===== src/rtl/dmem_arbiter.sv =====
// Arbiter that shares one single-port data memory between the core and a loader.
// Grants are combinational; read data returns one cycle after acceptance.
module dmem_arbiter #(
  parameter int unsigned LD_BURST_MAX = 4
) (
  input  logic        clk,
  input  logic        reset,

  input  logic        core_req,
  input  logic        core_wren,
  input  logic [31:0] core_addr,
  input  logic [31:0] core_wdata,
  output logic        core_gnt,
  output logic        core_rvalid,
  output logic [31:0] core_rdata,

  input  logic        ld_req,
  input  logic        ld_wren,
  input  logic [31:0] ld_addr,
  input  logic [31:0] ld_wdata,
  output logic        ld_gnt,
  output logic        ld_rvalid,
  output logic [31:0] ld_rdata,

  output logic        mem_en,
  output logic        mem_wren,
  output logic [31:0] mem_addr,
  output logic [31:0] mem_wdata,
  input  logic [31:0] mem_rdata
);

  typedef enum logic {
    OWNER_CORE = 1'b0,
    OWNER_LD   = 1'b1
  } owner_t;

  localparam logic [3:0] BURST_MAX = 4'(LD_BURST_MAX);

  owner_t     last_grant, last_grant_nxt;
  logic [3:0] burst_cnt,  burst_cnt_nxt;
  logic [1:0] rd_owner,   rd_owner_nxt;   // {core pending, loader pending}

  // Grant selection. A non-zero burst_cnt marks an ongoing loader burst, so the
  // override only applies once the loader has actually won a contended cycle.
  always_comb begin
    core_gnt = 1'b0;
    ld_gnt   = 1'b0;
    if (!reset) begin
      if (core_req && ld_req) begin
        if (last_grant == OWNER_CORE) begin
          ld_gnt = 1'b1;
        end else if (burst_cnt != '0 && burst_cnt < BURST_MAX) begin
          ld_gnt = 1'b1;
        end else begin
          core_gnt = 1'b1;
        end
      end else begin
        core_gnt = core_req;
        ld_gnt   = ld_req;
      end
    end
  end

  always_comb begin
    mem_en    = core_gnt | ld_gnt;
    mem_wren  = 1'b0;
    mem_addr  = '0;
    mem_wdata = '0;
    if (core_gnt) begin
      mem_wren  = core_wren;
      mem_addr  = core_addr;
      mem_wdata = core_wdata;
    end else if (ld_gnt) begin
      mem_wren  = ld_wren;
      mem_addr  = ld_addr;
      mem_wdata = ld_wdata;
    end
  end

  always_comb begin
    last_grant_nxt = last_grant;
    if (core_gnt) begin
      last_grant_nxt = OWNER_CORE;
    end else if (ld_gnt) begin
      last_grant_nxt = OWNER_LD;
    end

    burst_cnt_nxt = burst_cnt;
    if (!ld_req || core_gnt) begin
      burst_cnt_nxt = '0;
    end else if (ld_gnt && core_req && burst_cnt < BURST_MAX) begin
      burst_cnt_nxt = burst_cnt + 4'd1;
    end

    rd_owner_nxt = {core_gnt & ~core_wren, ld_gnt & ~ld_wren};
  end

  always_ff @(posedge clk or posedge reset) begin
    if (reset) begin
      last_grant <= OWNER_LD;
      burst_cnt  <= '0;
      rd_owner   <= '0;
    end else begin
      last_grant <= last_grant_nxt;
      burst_cnt  <= burst_cnt_nxt;
      rd_owner   <= rd_owner_nxt;
    end
  end

  always_comb begin
    core_rvalid = rd_owner[1];
    ld_rvalid   = rd_owner[0];
    core_rdata  = core_rvalid ? mem_rdata : '0;
    ld_rdata    = ld_rvalid   ? mem_rdata : '0;
  end

endmodule


===== config.mk =====
export PLATFORM = asap7
export DESIGN_NAME = dmem_arbiter
export DESIGN_NICKNAME = d
export VERILOG_FILES = /design/src/rtl/dmem_arbiter.sv
export SDC_FILE = /design/constraint.sdc
export NUM_CORES = 1
export LEC_CHECK = 0
export ABC_AREA = 1
export BUFFER_PORTS_ARGS = -buffer_cell BUFx2_ASAP7_75t_R
export CORE_ASPECT_RATIO = 0.5
export CORE_MARGIN = 1.2
export CORE_UTILIZATION = 35
export CORNER = TC
export CTS_CLUSTER_SIZE = 10
export DETAILED_ROUTE_END_ITERATION = 6
export GPL_TIMING_DRIVEN = 0
export PLACE_DENSITY_LB_ADDON = 0.25
export SLEW_MARGIN = 15
export SYNTH_ARGS = -nofsm -noshare
export SYNTH_HDL_FRONTEND = slang
export SYNTH_SLANG_ARGS = --single-unit

===== constraint.sdc =====
# times in ps, capacitances in fF
create_clock -name clk -period 410 [get_ports clk]
set_input_delay 123 -clock clk [delete_from_list [all_inputs] [get_ports clk]]
set_output_delay 123 -clock clk [all_outputs]
set_load 0.5 [all_outputs]

# After elaboration in Yosys (flattened, before gate mapping)

Cells that the tools add are included.

$add $sub $neg: 1
Multipliers: 0
Divide/modulo/power cells: 0
$lt $le $gt $ge: 1
Equal/unequal tests: 0
Shift operators: 0
Multiplexer cells: 20
Bitwise operators: 5
Reduce and logical (&&, ||, !) cells: 9

Operators by type and width:

| cell                                                                 | count |
|---|---|
| 32-bit 2-to-1 mux                                                    | 6 |
| 1-bit 2-to-1 mux                                                     | 12 |
| 4-bit 2-to-1 mux                                                     | 2 |
| 4-bit by 1-bit adder with 4-bit output, second input constant        | 1 |
| 1-bit logical AND                                                    | 4 |
| 4-bit by 3-bit < comparator with 1-bit output, second input constant | 1 |
| 2-bit nonzero test                                                   | 2 |
| 4-bit nonzero test                                                   | 1 |
| 1-bit bitwise AND                                                    | 2 |
| 1-bit NOT                                                            | 2 |
| 1-bit zero test                                                      | 1 |
| 1-bit logical OR                                                     | 1 |
| 1-bit bitwise OR                                                     | 1 |

Register bits after elaboration: 7
Bits in latches: 0
Bits in writable memories: 0
ROM bits: 0
Bits of input ports: 166
Output and inout bits: 134
Word-level logic and storage cells: 39
Memories kept: 0

# Depth between registers and ports, before layout

Gate-level depths: netlist of run 1.

Depth in word-level cells: 10
Gate-level depth with buffers: 7
Mapped depth without buffers: 6

# Worst setup path after synthesis of run 1

Ideal clock, no wire load.

Kind: in2out
Start point: input core_req
End point: output mem_addr[0]
Arrival: 265.5 ps
Slack: 21.5 ps
Cell stages on the path: 7
Path buffers: 2
Path through: INVx1 NOR2x1 OAI21x1 BUFx6f BUFx6f NOR2x1 AO21x1

Longest elaborated chain between the ends: 5
Elaborated cells between the ends (all ways): 7

Ends and longest elaborated chain:

| what                | RTL line | source |
|---|---|---|
| start: declaration  | 9        | `input logic core_req,` |
| 1-bit logical AND   | 49       | `if (core_req && ld_req) begin` |
| 1-bit 2-to-1 mux    | 49       |  |
| 1-bit 2-to-1 mux    | 48       | `if (!reset) begin` |
| 32-bit 2-to-1 mux   | 73       | `end else if (ld_gnt) begin` |
| 32-bit 2-to-1 mux * | 69       | `if (core_gnt) begin` |
| end: declaration    | 27       | `output logic [31:0] mem_addr,` |

Mark *: on every way between the ends. The rest lies on a longest branch, timed or not.

# Final worst setup path of run 1

Start point: input ld_req
End point: output mem_addr[8]

Longest elaborated chain between the ends: 5
Elaborated cells between the ends (all ways): 7

Ends and longest elaborated chain:

| what                | RTL line | source |
|---|---|---|
| start: declaration  | 17       | `input logic ld_req,` |
| 1-bit logical AND   | 49       |  |
| 1-bit 2-to-1 mux    | 49       |  |
| 1-bit 2-to-1 mux    | 48       |  |
| 32-bit 2-to-1 mux   | 73       |  |
| 32-bit 2-to-1 mux * | 69       |  |

Marks and branches as above.

==> results of run 1 <==
final cells by class:
| class | count | share of cell area (%) |
|---|---|---|
| Clock buffer | 4 | 0.656 |
| Tie cell | 7 | 0.530 |
| Tap cell | 46 | 2.32 |
| Buffer | 22 | 4.59 |
| Multi-Input combinational cell | 221 | 36.6 |
| Inverter | 109 | 8.41 |
| Sequential cell | 7 | 4.59 |
| Timing Repair Buffer | 319 | 42.3 |
state kept, by name, summed over array words and instances (netlist names):
name	cells
rd_owner	2
burst_cnt	4
last_grant	1
logic make-up (layout without fill, tap and decap cells):
logic type                after synthesis  count (layout)  share of synthesized area (%)
AOI/OAI and AO/OA                      78              78                           24.4
xor gates and xnor gates                1               1                          0.549
buffers and inverters                 131             454                           22.8
DFF                                     7               7                           9.08
other                                   1               7                          0.150
and+or+nand+nor                       142             142                           43.0
cells in the mapped netlist:
cell	n	area share (%)
AND2x2	1	0.30
BUFx6f	4	2.0
NAND2x1	3	0.90
NOR2x1	136	41
AO21x1	67	20
BUFx2	18	4.5
DFFASRHQNx1	7	9.1
OAI21x1	6	2.4
TIEHIx1	1	0.15
XNOR2x2	1	0.55
NAND3x1	2	1.1
INVx1	109	16
AOI21x1	5	2.0
per-layer routing:
metal  global-route usage (%)  share of wire [%]  wire [um]
M2                       19.4                 30        382
M7                          0                  0          0
M5                       7.73                 14        185
M6                          0                  0          0
M3                       19.4                 38        492
M4                       6.28                 17        225
power groups by stage:
stage               Combinational [mW]  Clock [mW]  Sequential (mW)
global route                     0.169      0.0239           0.0196
CTS                              0.151      0.0233           0.0193
floorplan                       0.0722           0           0.0203
detailed placement               0.135           0           0.0206
global placement                 0.134           0           0.0204
finish                           0.160      0.0234           0.0195
how the worst max path moves through the flow:
stage                             startpoint      endpoint  slack, ps  cells after the start
detailed placement                     reset  mem_addr[31]        -46                      7
CTS                 burst_cnt[1]$_DFFE_PP0P_   mem_addr[8]         -1                      8
global route        burst_cnt[1]$_DFFE_PP0P_   mem_addr[2]         -9                      8
floorplan                           core_req   mem_addr[0]         21                      7
global placement                       reset      mem_wren        -44                      7
finish                                ld_req   mem_addr[8]         -2                      8
worst reg2reg max path: stages, from the launching register on:
cell         delay, ps
DFFASRHQNx1         66
NAND2x1             23
AOI21x1             16
BUFx3               23
AOI21x1             15
BUFx3               24
BUFx6f              23
AOI21x1             13
AOI21x1             15
metrics by stage:
stage | util, % | instance area [um^2]
after floorplan | - | 29.5
after global placement | 65.9 | 52.6
after detailed placement | 65.9 | 52.6
after CTS | 69.9 | 55.8
after global routing | 72.4 | 57.8
final | 72.4 | 57.8
timing repair:
action,in CTS,in global routing
endpoints found under the setup margin,67,65
setup buffers,13,3
pin swaps,4,2
resized for setup,34,48
gates cloned,4,0
==> summary.txt, run 1 <==
Outcome
  • Status: finished, violations left
  • Failing checks: negative setup slack

Layout
  • Final #Nets: 856
  • ANT cells: 0
  • Filler instances: 474
  • Final std cells w/o fill: 735
  • Multi-input gate area: 21.2 um^2
  • Commonest non-fill, non-tap cell in the layout: BUFx2
  • Synthesis-to-layout area growth: 97.6%
  • Most frequent cells in the layout: BUFx2, NOR2x1, INVx1
  • FF/Latch Area: 2.65 um^2
  • Share of cells above drive strength 1: 54.0%

Global route
  • Vias in the first global route: 3956
  • Global-route wire length before repair: 1.86 mm
  • Largest net degree at the start of global routing: 11
  • GR Overflow Total: 0
  • Total GRT Usage: 10.6%

Place
  • Pre-CTS setup slack: -45.6 ps
  • HPWL after DPL: 1.14 mm
  • I/O Buffers: 299
  • Routability cong.: 0.565
  • Placed Instances: 711

Clocking
  • Hold buffer count at cts: 0
  • Worst-Skew Late Latency: 46 ps
  • H-tree lvl count: 1
  • Clock Path Buffers: 2
  • TritonCTS clock tree: built
  • Clock Tree Root: BUFx4
  • Total CTS buffers: 3
  • Worst-path clk slew: 14 ps
  • Clock sinks: 7

Run
  • Max cap viols: 0

Yosys
  • FF+latch count, synth: 7
  • Cells after Synth: 360
  • Sequential-to-total area share from yosys stat: 9.08%
  • Post-synth cell types: 13
  • Synth Cell Area: 29.2 um^2
  • Post-Syn Area per Cell: 0.0812 um^2
  • Synthesis Warnings: 1

Power
  • Sequential Power Share: 9.6%
  • Net Sw Frac: 40.5%
  • Lkg Pwr: 57.9 nW
  • VDD IR max: 1.62 mV
  • Clock share of power: 11.5%
  • Switching pwr: 82.2 uW
  • PwrDens: 3520 nW/um^2
  • Combinational power share: 78.9%
  • Power consumption: 203 uW
  • Power Internal: 121 uW

Route
  • Wire length per cell: 1.75 um
  • Routed wire length: 1.29 mm
  • Vias per cell: 5.46
  • Number of remaining DRC errors: 0
  • Starting DRT DRC Count: 47
  • Antenna violation net count after detailed routing: 0
  • DR vias: 4014
  • Pre-antenna DRT Iters: 4

STA
  • Worst clock skew: 1.99 ps
  • Least-Margin Pin Slew: 56.5 ps
  • Final Hold Fails: 0
  • Min Tclk post-route: 412 ps
  • Maximum clock frequency: 2430 MHz
  • Max-slew violations: 0
  • Unrepaired setup endpoints after global routing: true
  • Fin Setup TNS: -24.7 ps
  • Post-route clock period utilization: 101%
  • Worst rel slew slack: 82.4%
  • Setup Viol. Count Final: 25
  • Worst setup margin: -2.37 ps
  • Hold WS: 75.8 ps

Floorplanning
  • Starting density of the core: 36.6%
  • Die Wd: 15.3 um
  • Core area: 79.8 um^2
  • # IOs: 300
  • FP Rows: 23
  • Die Y: 8.86 um
  • Die area: 136 um^2

Worst setup path
  • CP required: 287 ps
  • Buf/Inv on CP: 5
  • Crit-path slowest cell: BUFx6f
  • Critical path class: in -> out
  • Startpoint types: input port
  • CP Cell Sequence: BUFx2, INVx2, OAI21x1, BUFx6f, BUFx6f, NOR2x1, AO21x1, BUFx2
  • Crit path arrival time: 289 ps
  • Worst r2r dst: burst_cnt[0]$_DFFE_PP0P_
  • R2R Setup Slk: 175 ps
  • CP delay by family, top: buffers and inverters
  • CP max stage delay: 32 ps
  • Reg2reg start: burst_cnt[1]$_DFFE_PP0P_
  • Worst setup EP type: output pin
  • R2R cell count: 8
  • CP max FO: 5

Min path
  • Hold wc startpoint: burst_cnt[3]$_DFFE_PP0P_
  • WHS Path Cells: 2
  • Hold path endpoint: burst_cnt[3]$_DFFE_PP0P_
  • HP Class: reg -> reg
(Power assumes the default switching activity.)
==> inputs of run 2 (changes only) <==
Settings changed: ABC_AREA 1 to default, CORE_UTILIZATION 35 to 32.
==> summary.txt, run 2 <==
Place
  • Placed Instance Area: 48.0 um^2
  • HPWL after DPL: 1.15 mm
  • I/O Buffers: 298
  • Placed Instances: 556
  • Routability cong.: 0.588

Yosys
  • Top FF cell, synth: DFFASRHQNx1
  • Count leader, synth: AND2x2
  • Post-synth ARST share: 100%
  • Area contributors post-synth: AO33x2, AND2x2, DFFASRHQNx1, BUFx2, BUFx12f
  • Synth top cells by count: AND2x2, AO33x2, BUFx2, INVx1, BUFx3
  • Sequential-to-total area share from yosys stat: 10.8%
  • Synthesis Warnings: 1
  • Post-synth cell types: 26
  • Synth area leader: AO33x2
  • Cells after Synth: 208
  • Synth Cell Area: 24.7 um^2
  • Share of the synthesized area in the top cell type: 38.4%
  • Post-Syn Area per Cell: 0.119 um^2
  • FF+latch count, synth: 7

Worst setup path
  • R2R Setup Slk: 192 ps
  • R2R cell count: 5
  • CP max FO: 10
  • Crit path arrival time: 288 ps
  • Reg2reg start: burst_cnt[1]$_DFFE_PP0P_
  • Startpoint types: register
  • Worst setup EP type: output pin
  • CP required: 287 ps
  • Worst r2r dst: last_grant$_DFFE_PP1P_
  • Critical path class: reg -> out

Power
  • Lkg Pwr: 57.3 nW
  • VDD IR max: 1.24 mV
  • PwrDens: 3340 nW/um^2

Global route
  • Vias in the first global route: 3878
  • GR Overflow Total: 0
  • Global-route wire length before repair: 1.96 mm
  • Total GRT Usage: 11.7%
  • Largest net degree at the start of global routing: 11

STA
  • Maximum clock frequency: 2430 MHz
  • Worst setup margin: -1.27 ps
  • Setup Viol. Count Final: 2
  • Hold WS: 69.8 ps
  • Worst clock skew: 1.27 ps
  • Post-route clock period utilization: 100%
  • Min Tclk post-route: 411 ps
  • Max-slew violations: 0
  • Unrepaired setup endpoints after global routing: true
  • Fin Setup TNS: -2.11 ps
  • Worst rel slew slack: 81.6%
  • Final Hold Fails: 0
  • Least-Margin Pin Slew: 58.8 ps

Floorplanning
  • Starting density of the core: 33.6%
  • Core area: 73.5 um^2
  • FP Rows: 22
  • Die area: 128 um^2
  • Die Y: 8.61 um
  • Die Wd: 14.8 um
  • # IOs: 300

Min path
  • Hold wc startpoint: burst_cnt[3]$_DFFE_PP0P_
  • HP Class: reg -> reg
  • WHS Path Cells: 2
  • Hold path endpoint: burst_cnt[3]$_DFFE_PP0P_

Layout
  • Synthesis-to-layout area growth: 106%
  • Final #Nets: 692
  • Multi-input gate area: 18.0 um^2
  • Final std cells w/o fill: 569
  • FF/Latch Area: 2.65 um^2
  • Max reg flops: 4
  • Most frequent cells in the layout: BUFx2, AND2x2, AO33x2
  • Top Registers: burst_cnt (4), rd_owner (2), last_grant (1)
  • Filler instances: 454
  • Share of cells above drive strength 1: 93.0%
  • Largest reg by FF count: burst_cnt
  • Commonest non-fill, non-tap cell in the layout: BUFx2
  • Final instance area: 50.9 um^2
  • ANT cells: 0

Outcome
  • Failing checks: negative setup slack
  • Status: finished, violations left

Clocking
  • Total CTS buffers: 3
  • Worst-Skew Late Latency: 46 ps
  • H-tree lvl count: 1
  • Clock Tree Root: BUFx4
  • TritonCTS clock tree: built
  • Worst-path clk slew: 12 ps
  • Clock Path Buffers: 2
  • Clock sinks: 7
  • Hold buffer count at cts: 0

Route
  • Routed wire length: 1.33 mm
  • Wire length per cell: 2.34 um
  • Pre-antenna DRT Iters: 4
  • M2 WL: 413 um
  • Starting DRT DRC Count: 188
  • M3 wire len: 527 um
  • M4 routed wirelength: 186 um
  • Vias per cell: 7.06
  • Antenna violation net count after detailed routing: 0
  • DR vias: 4018
  • Number of remaining DRC errors: 0

Run
  • Max cap viols: 0
[run 2: kinds of logic (layout without fill, tap and decap cells)]
group / after synthesis / in the layout / share of synthesized area, %
compound gates: 73 / 73 / 42.6
other cells: 1 / 7 / 0.177
flops: 7 / 7 / 10.8
buf+inv: 46 / 357 / 16.5
simple gates: 81 / 81 / 29.9
[run 2: layout make-up]
cell class                 instances  area share (%)
buffer                            35            9.14
tap                               44            2.52
tie                                7           0.601
clock buffer                       4           0.745
timing repair buffer             307            45.4
inverter                          11            1.09
sequential                         7            5.21
multi-input combinational        154            35.3
[run 2: per-stage QoR]
step | setup WS (ps) | util, % | total power, mW
detailed placement | -26.3 | 65.3 | 0.134
finish | -1.27 | 69.3 | 0.170
global placement | -27.5 | 65.3 | 0.134
floorplan | 31.3 | - | 0.0764
CTS | 0.292 | 67.5 | 0.163
global route | -8.85 | 69.3 | 0.177
[run 2: timing repair]
action | in CTS | in global routing
pin swaps | 0 | 4
resized for setup | 31 | 44
setup buffers | 3 | 3
setup endpoints to repair | 60 | 49
gates cloned | 1 | 2
[run 2: worst max-delay path by stage]
| stage | start | endpoint | slack, ps | cells past startpoint |
|---|---|---|---|---|
| after CTS | burst_cnt[1]$_DFFE_PP0P_ | mem_addr[14] | 0.3 | 7 |
| after detailed placement | reset | mem_addr[20] | -26 | 7 |
| after floorplan | ld_req | mem_addr[0] | 31 | 5 |
| after global routing | burst_cnt[1]$_DFFE_PP0P_ | mem_addr[17] | -9 | 7 |
| final | burst_cnt[1]$_DFFE_PP0P_ | mem_addr[14] | -1 | 7 |
| after global placement | reset | mem_addr[20] | -28 | 7 |
[run 2: report_power, final]
part	total, mW	internal (mW)	switching, mW
Sequential	0.0153	0.0139	0.00136
Clock	0.0227	0.0154	0.00734
Combinational	0.132	0.0836	0.0483
Total	0.170	0.113	0.0570
[run 2: layer usage]
layer | share of wire [%] | vias up | track usage (%)
M1 | - | 1487 | -
M2 | 31 | 1853 | 22.6
M3 | 40 | 479 | 19.7
M4 | 14 | 199 | 5.33
M5 | 15 | 0 | 10.6
M6 | 0 | 0 | 0
M7 | 0 | - | 0
[run 2: worst max-delay path: stages, from the launching register on]
cell and delay, ps:
DFFASRHQNx1 73, NAND2x2 22, AO21x2 27, NAND2x2 15
BUFx12f 24, BUFx12f 19, AO33x2 38, BUFx3 19
==> inputs of run 3 (changes only) <==
Settings changed: ABC_CLOCK_PERIOD_IN_PS from default to 410, BUFFER_PORTS_ARGS -buffer_cell BUFx2_ASAP7_75t_R to -buffer_cell BUFx3_ASAP7_75t_R.
==> summary.txt, run 3 (synthesis results as in run 2) <==
Outcome
  • Status: finished, violations left
  • Failing checks: negative setup slack

Min path
  • HP Class: reg -> reg

Clocking
  • Clock Path Buffers: 2
  • H-tree lvl count: 1
  • Total CTS buffers: 3
  • Clock sinks: 7
  • Worst-path clk slew: 12 ps
  • Clock Tree Root: BUFx4
  • Hold buffer count at cts: 0
  • TritonCTS clock tree: built
  • Worst-Skew Late Latency: 46 ps

STA
  • Final Hold Fails: 0
  • Min Tclk post-route: 410 ps
  • Setup Viol. Count Final: 2
  • Unrepaired setup endpoints after global routing: true
  • Worst setup margin: -0.334 ps
  • Worst clock skew: 1.42 ps
  • Fin Setup TNS: -0.581 ps
  • Worst rel slew slack: 81.9%
  • Max-slew violations: 0
  • Post-route clock period utilization: 100%
  • Maximum clock frequency: 2440 MHz
  • Least-Margin Pin Slew: 58.1 ps

Floorplanning
  • Core area: 73.5 um^2
  • # IOs: 300
  • Die Y: 8.61 um
  • Die area: 128 um^2
  • Die Wd: 14.8 um
  • FP Rows: 22
  • Starting density of the core: 33.6%

Global route
  • Total GRT Usage: 11.8%
  • Global-route wire length before repair: 1.98 mm
  • Largest net degree at the start of global routing: 12
  • GR Overflow Total: 0
  • Vias in the first global route: 3747

Route
  • Pre-antenna DRT Iters: 4
  • Starting DRT DRC Count: 133
  • Routed wire length: 1.36 mm
  • DR vias: 4107
  • M4 routed wirelength: 175 um
  • Top sig layer: M5
  • M2 WL: 446 um
  • M3 wire len: 531 um
  • Wire length per cell: 2.38 um
  • Number of remaining DRC errors: 0
  • Antenna violation net count after detailed routing: 0
  • Vias per cell: 7.22

Worst setup path
  • Worst setup EP type: output pin
  • Crit-path slowest cell: DFFASRHQNx1
  • CP max FO: 10
  • Startpoint types: register
  • Crit path arrival time: 287 ps
  • CP Cell Sequence: NAND2x2, AO21x2, NAND2x2, BUFx12f, BUFx12f, AO33x2, BUFx3
  • Critical path class: reg -> out
  • CP max stage delay: 72 ps
  • CP required: 287 ps

Place
  • HPWL after DPL: 1.17 mm
  • Routability cong.: 0.593
  • I/O Buffers: 298
  • Placed Instances: 556
  • Pre-CTS setup slack: -20.6 ps

Power
  • Combinational power share: 79.6%
  • Switching pwr: 57.7 uW
  • Net Sw Frac: 31.1%
  • PwrDens: 3380 nW/um^2
  • Power Internal: 128 uW
  • VDD IR max: 1.40 mV
  • Lkg Pwr: 68.5 nW
  • Clock share of power: 12.2%
  • Sequential Power Share: 8.2%

Run
  • Max cap viols: 0

Layout
  • Filler instances: 418
  • FF/Latch Area: 2.65 um^2
  • Most frequent cells in the layout: BUFx3, AND2x2, AO33x2
  • Max reg flops: 4
  • Share of cells above drive strength 1: 93.0%
  • Final std cells w/o fill: 569
  • Multi-input gate area: 18.0 um^2
  • Synthesis-to-layout area growth: 122%
  • Commonest non-fill, non-tap cell in the layout: BUFx3
  • Largest reg by FF count: burst_cnt
  • ANT cells: 0
  • Final #Nets: 692
  • Top Registers: burst_cnt (4), rd_owner (2), last_grant (1)
-- run 3: cell count changes in the layout (fill, tap and decap cells not counted) --
cell	delta
BUFx12f	-1
BUFx6f	+3
BUFx2	-264
BUFx4	+1
BUFx3	+261
INVx4	-1
INVx5	+1
-- run 3: repair_timing --
action                     4_1_cts  5_1_grt
pin swaps                        1        3
setup endpoints to repair       51       52
setup buffers                    2        3
gates resized for setup         31       13
gates cloned                     1        3
-- run 3: metal layers --
layer  up-vias  track usage, %
M7           -               0
M6           0               0
M5           0            10.1
M4         200            5.45
M3         451            19.5
M2        1969            23.8
M1        1487               -
-- run 3: critical path, delay by kind of cell (launching register included) --
kind | cells | cell delay [ps]
buf+inv | 3 | 63
flops | 1 | 72
simple gates | 2 | 38
compound gates | 2 | 64
-- run 3: power groups by stage --
| stage | combinational [mW] | sequential [mW] | clock (mW) |
|---|---|---|---|
| 6_report | 0.148 | 0.0153 | 0.0226 |
| 5_1_grt | 0.153 | 0.0153 | 0.0240 |
| 4_1_cts | 0.141 | 0.0153 | 0.0227 |
| 3_5_place_dp | 0.136 | 0.0156 | 0 |
| 3_3_place_gp | 0.136 | 0.0156 | 0 |
| 2_1_floorplan | 0.0610 | 0.0155 | 0 |
-- run 3: area by class of cell --
class	instances	area share, %
repair buffers	307	49.5
multi-input cells	154	32.8
plain buffers	35	8.28
flip-flops and latches	7	4.84
well taps	44	2.34
inverters	11	1.04
clock buffers	4	0.692
tie cells	7	0.559
-- run 3: worst paths after layout --
kind,from,endpoint,slack [ps],cells past startpoint
max in group asynchronous,reset,last_grant$_DFFE_PP1P_,291,3
min reg2reg,burst_cnt[3]$_DFFE_PP0P_,burst_cnt[3]$_DFFE_PP0P_,71,2
max reg2reg,burst_cnt[3]$_DFFE_PP0P_,rd_owner[1]$_DFF_PP0_,190,5
max,burst_cnt[1]$_DFFE_PP0P_,mem_wdata[30],-0.3,7
min,burst_cnt[3]$_DFFE_PP0P_,burst_cnt[3]$_DFFE_PP0P_,71,2
min in group asynchronous,reset,burst_cnt[3]$_DFFE_PP0P_,77,2
-- run 3: through the flow --
stage          instance area [um^2]  utilization (%)  hold WS, ps  power [mW]
4_1_cts                        53.7             73.1         71.1       0.179
3_5_place_dp                   52.3             71.2         71.2       0.152
5_1_grt                        54.8             74.6         72.6       0.193
6_report                       54.8             74.6         70.9       0.185
3_3_place_gp                   52.3             71.2         70.7       0.151
2_1_floorplan                  24.9                -         67.0      0.0764
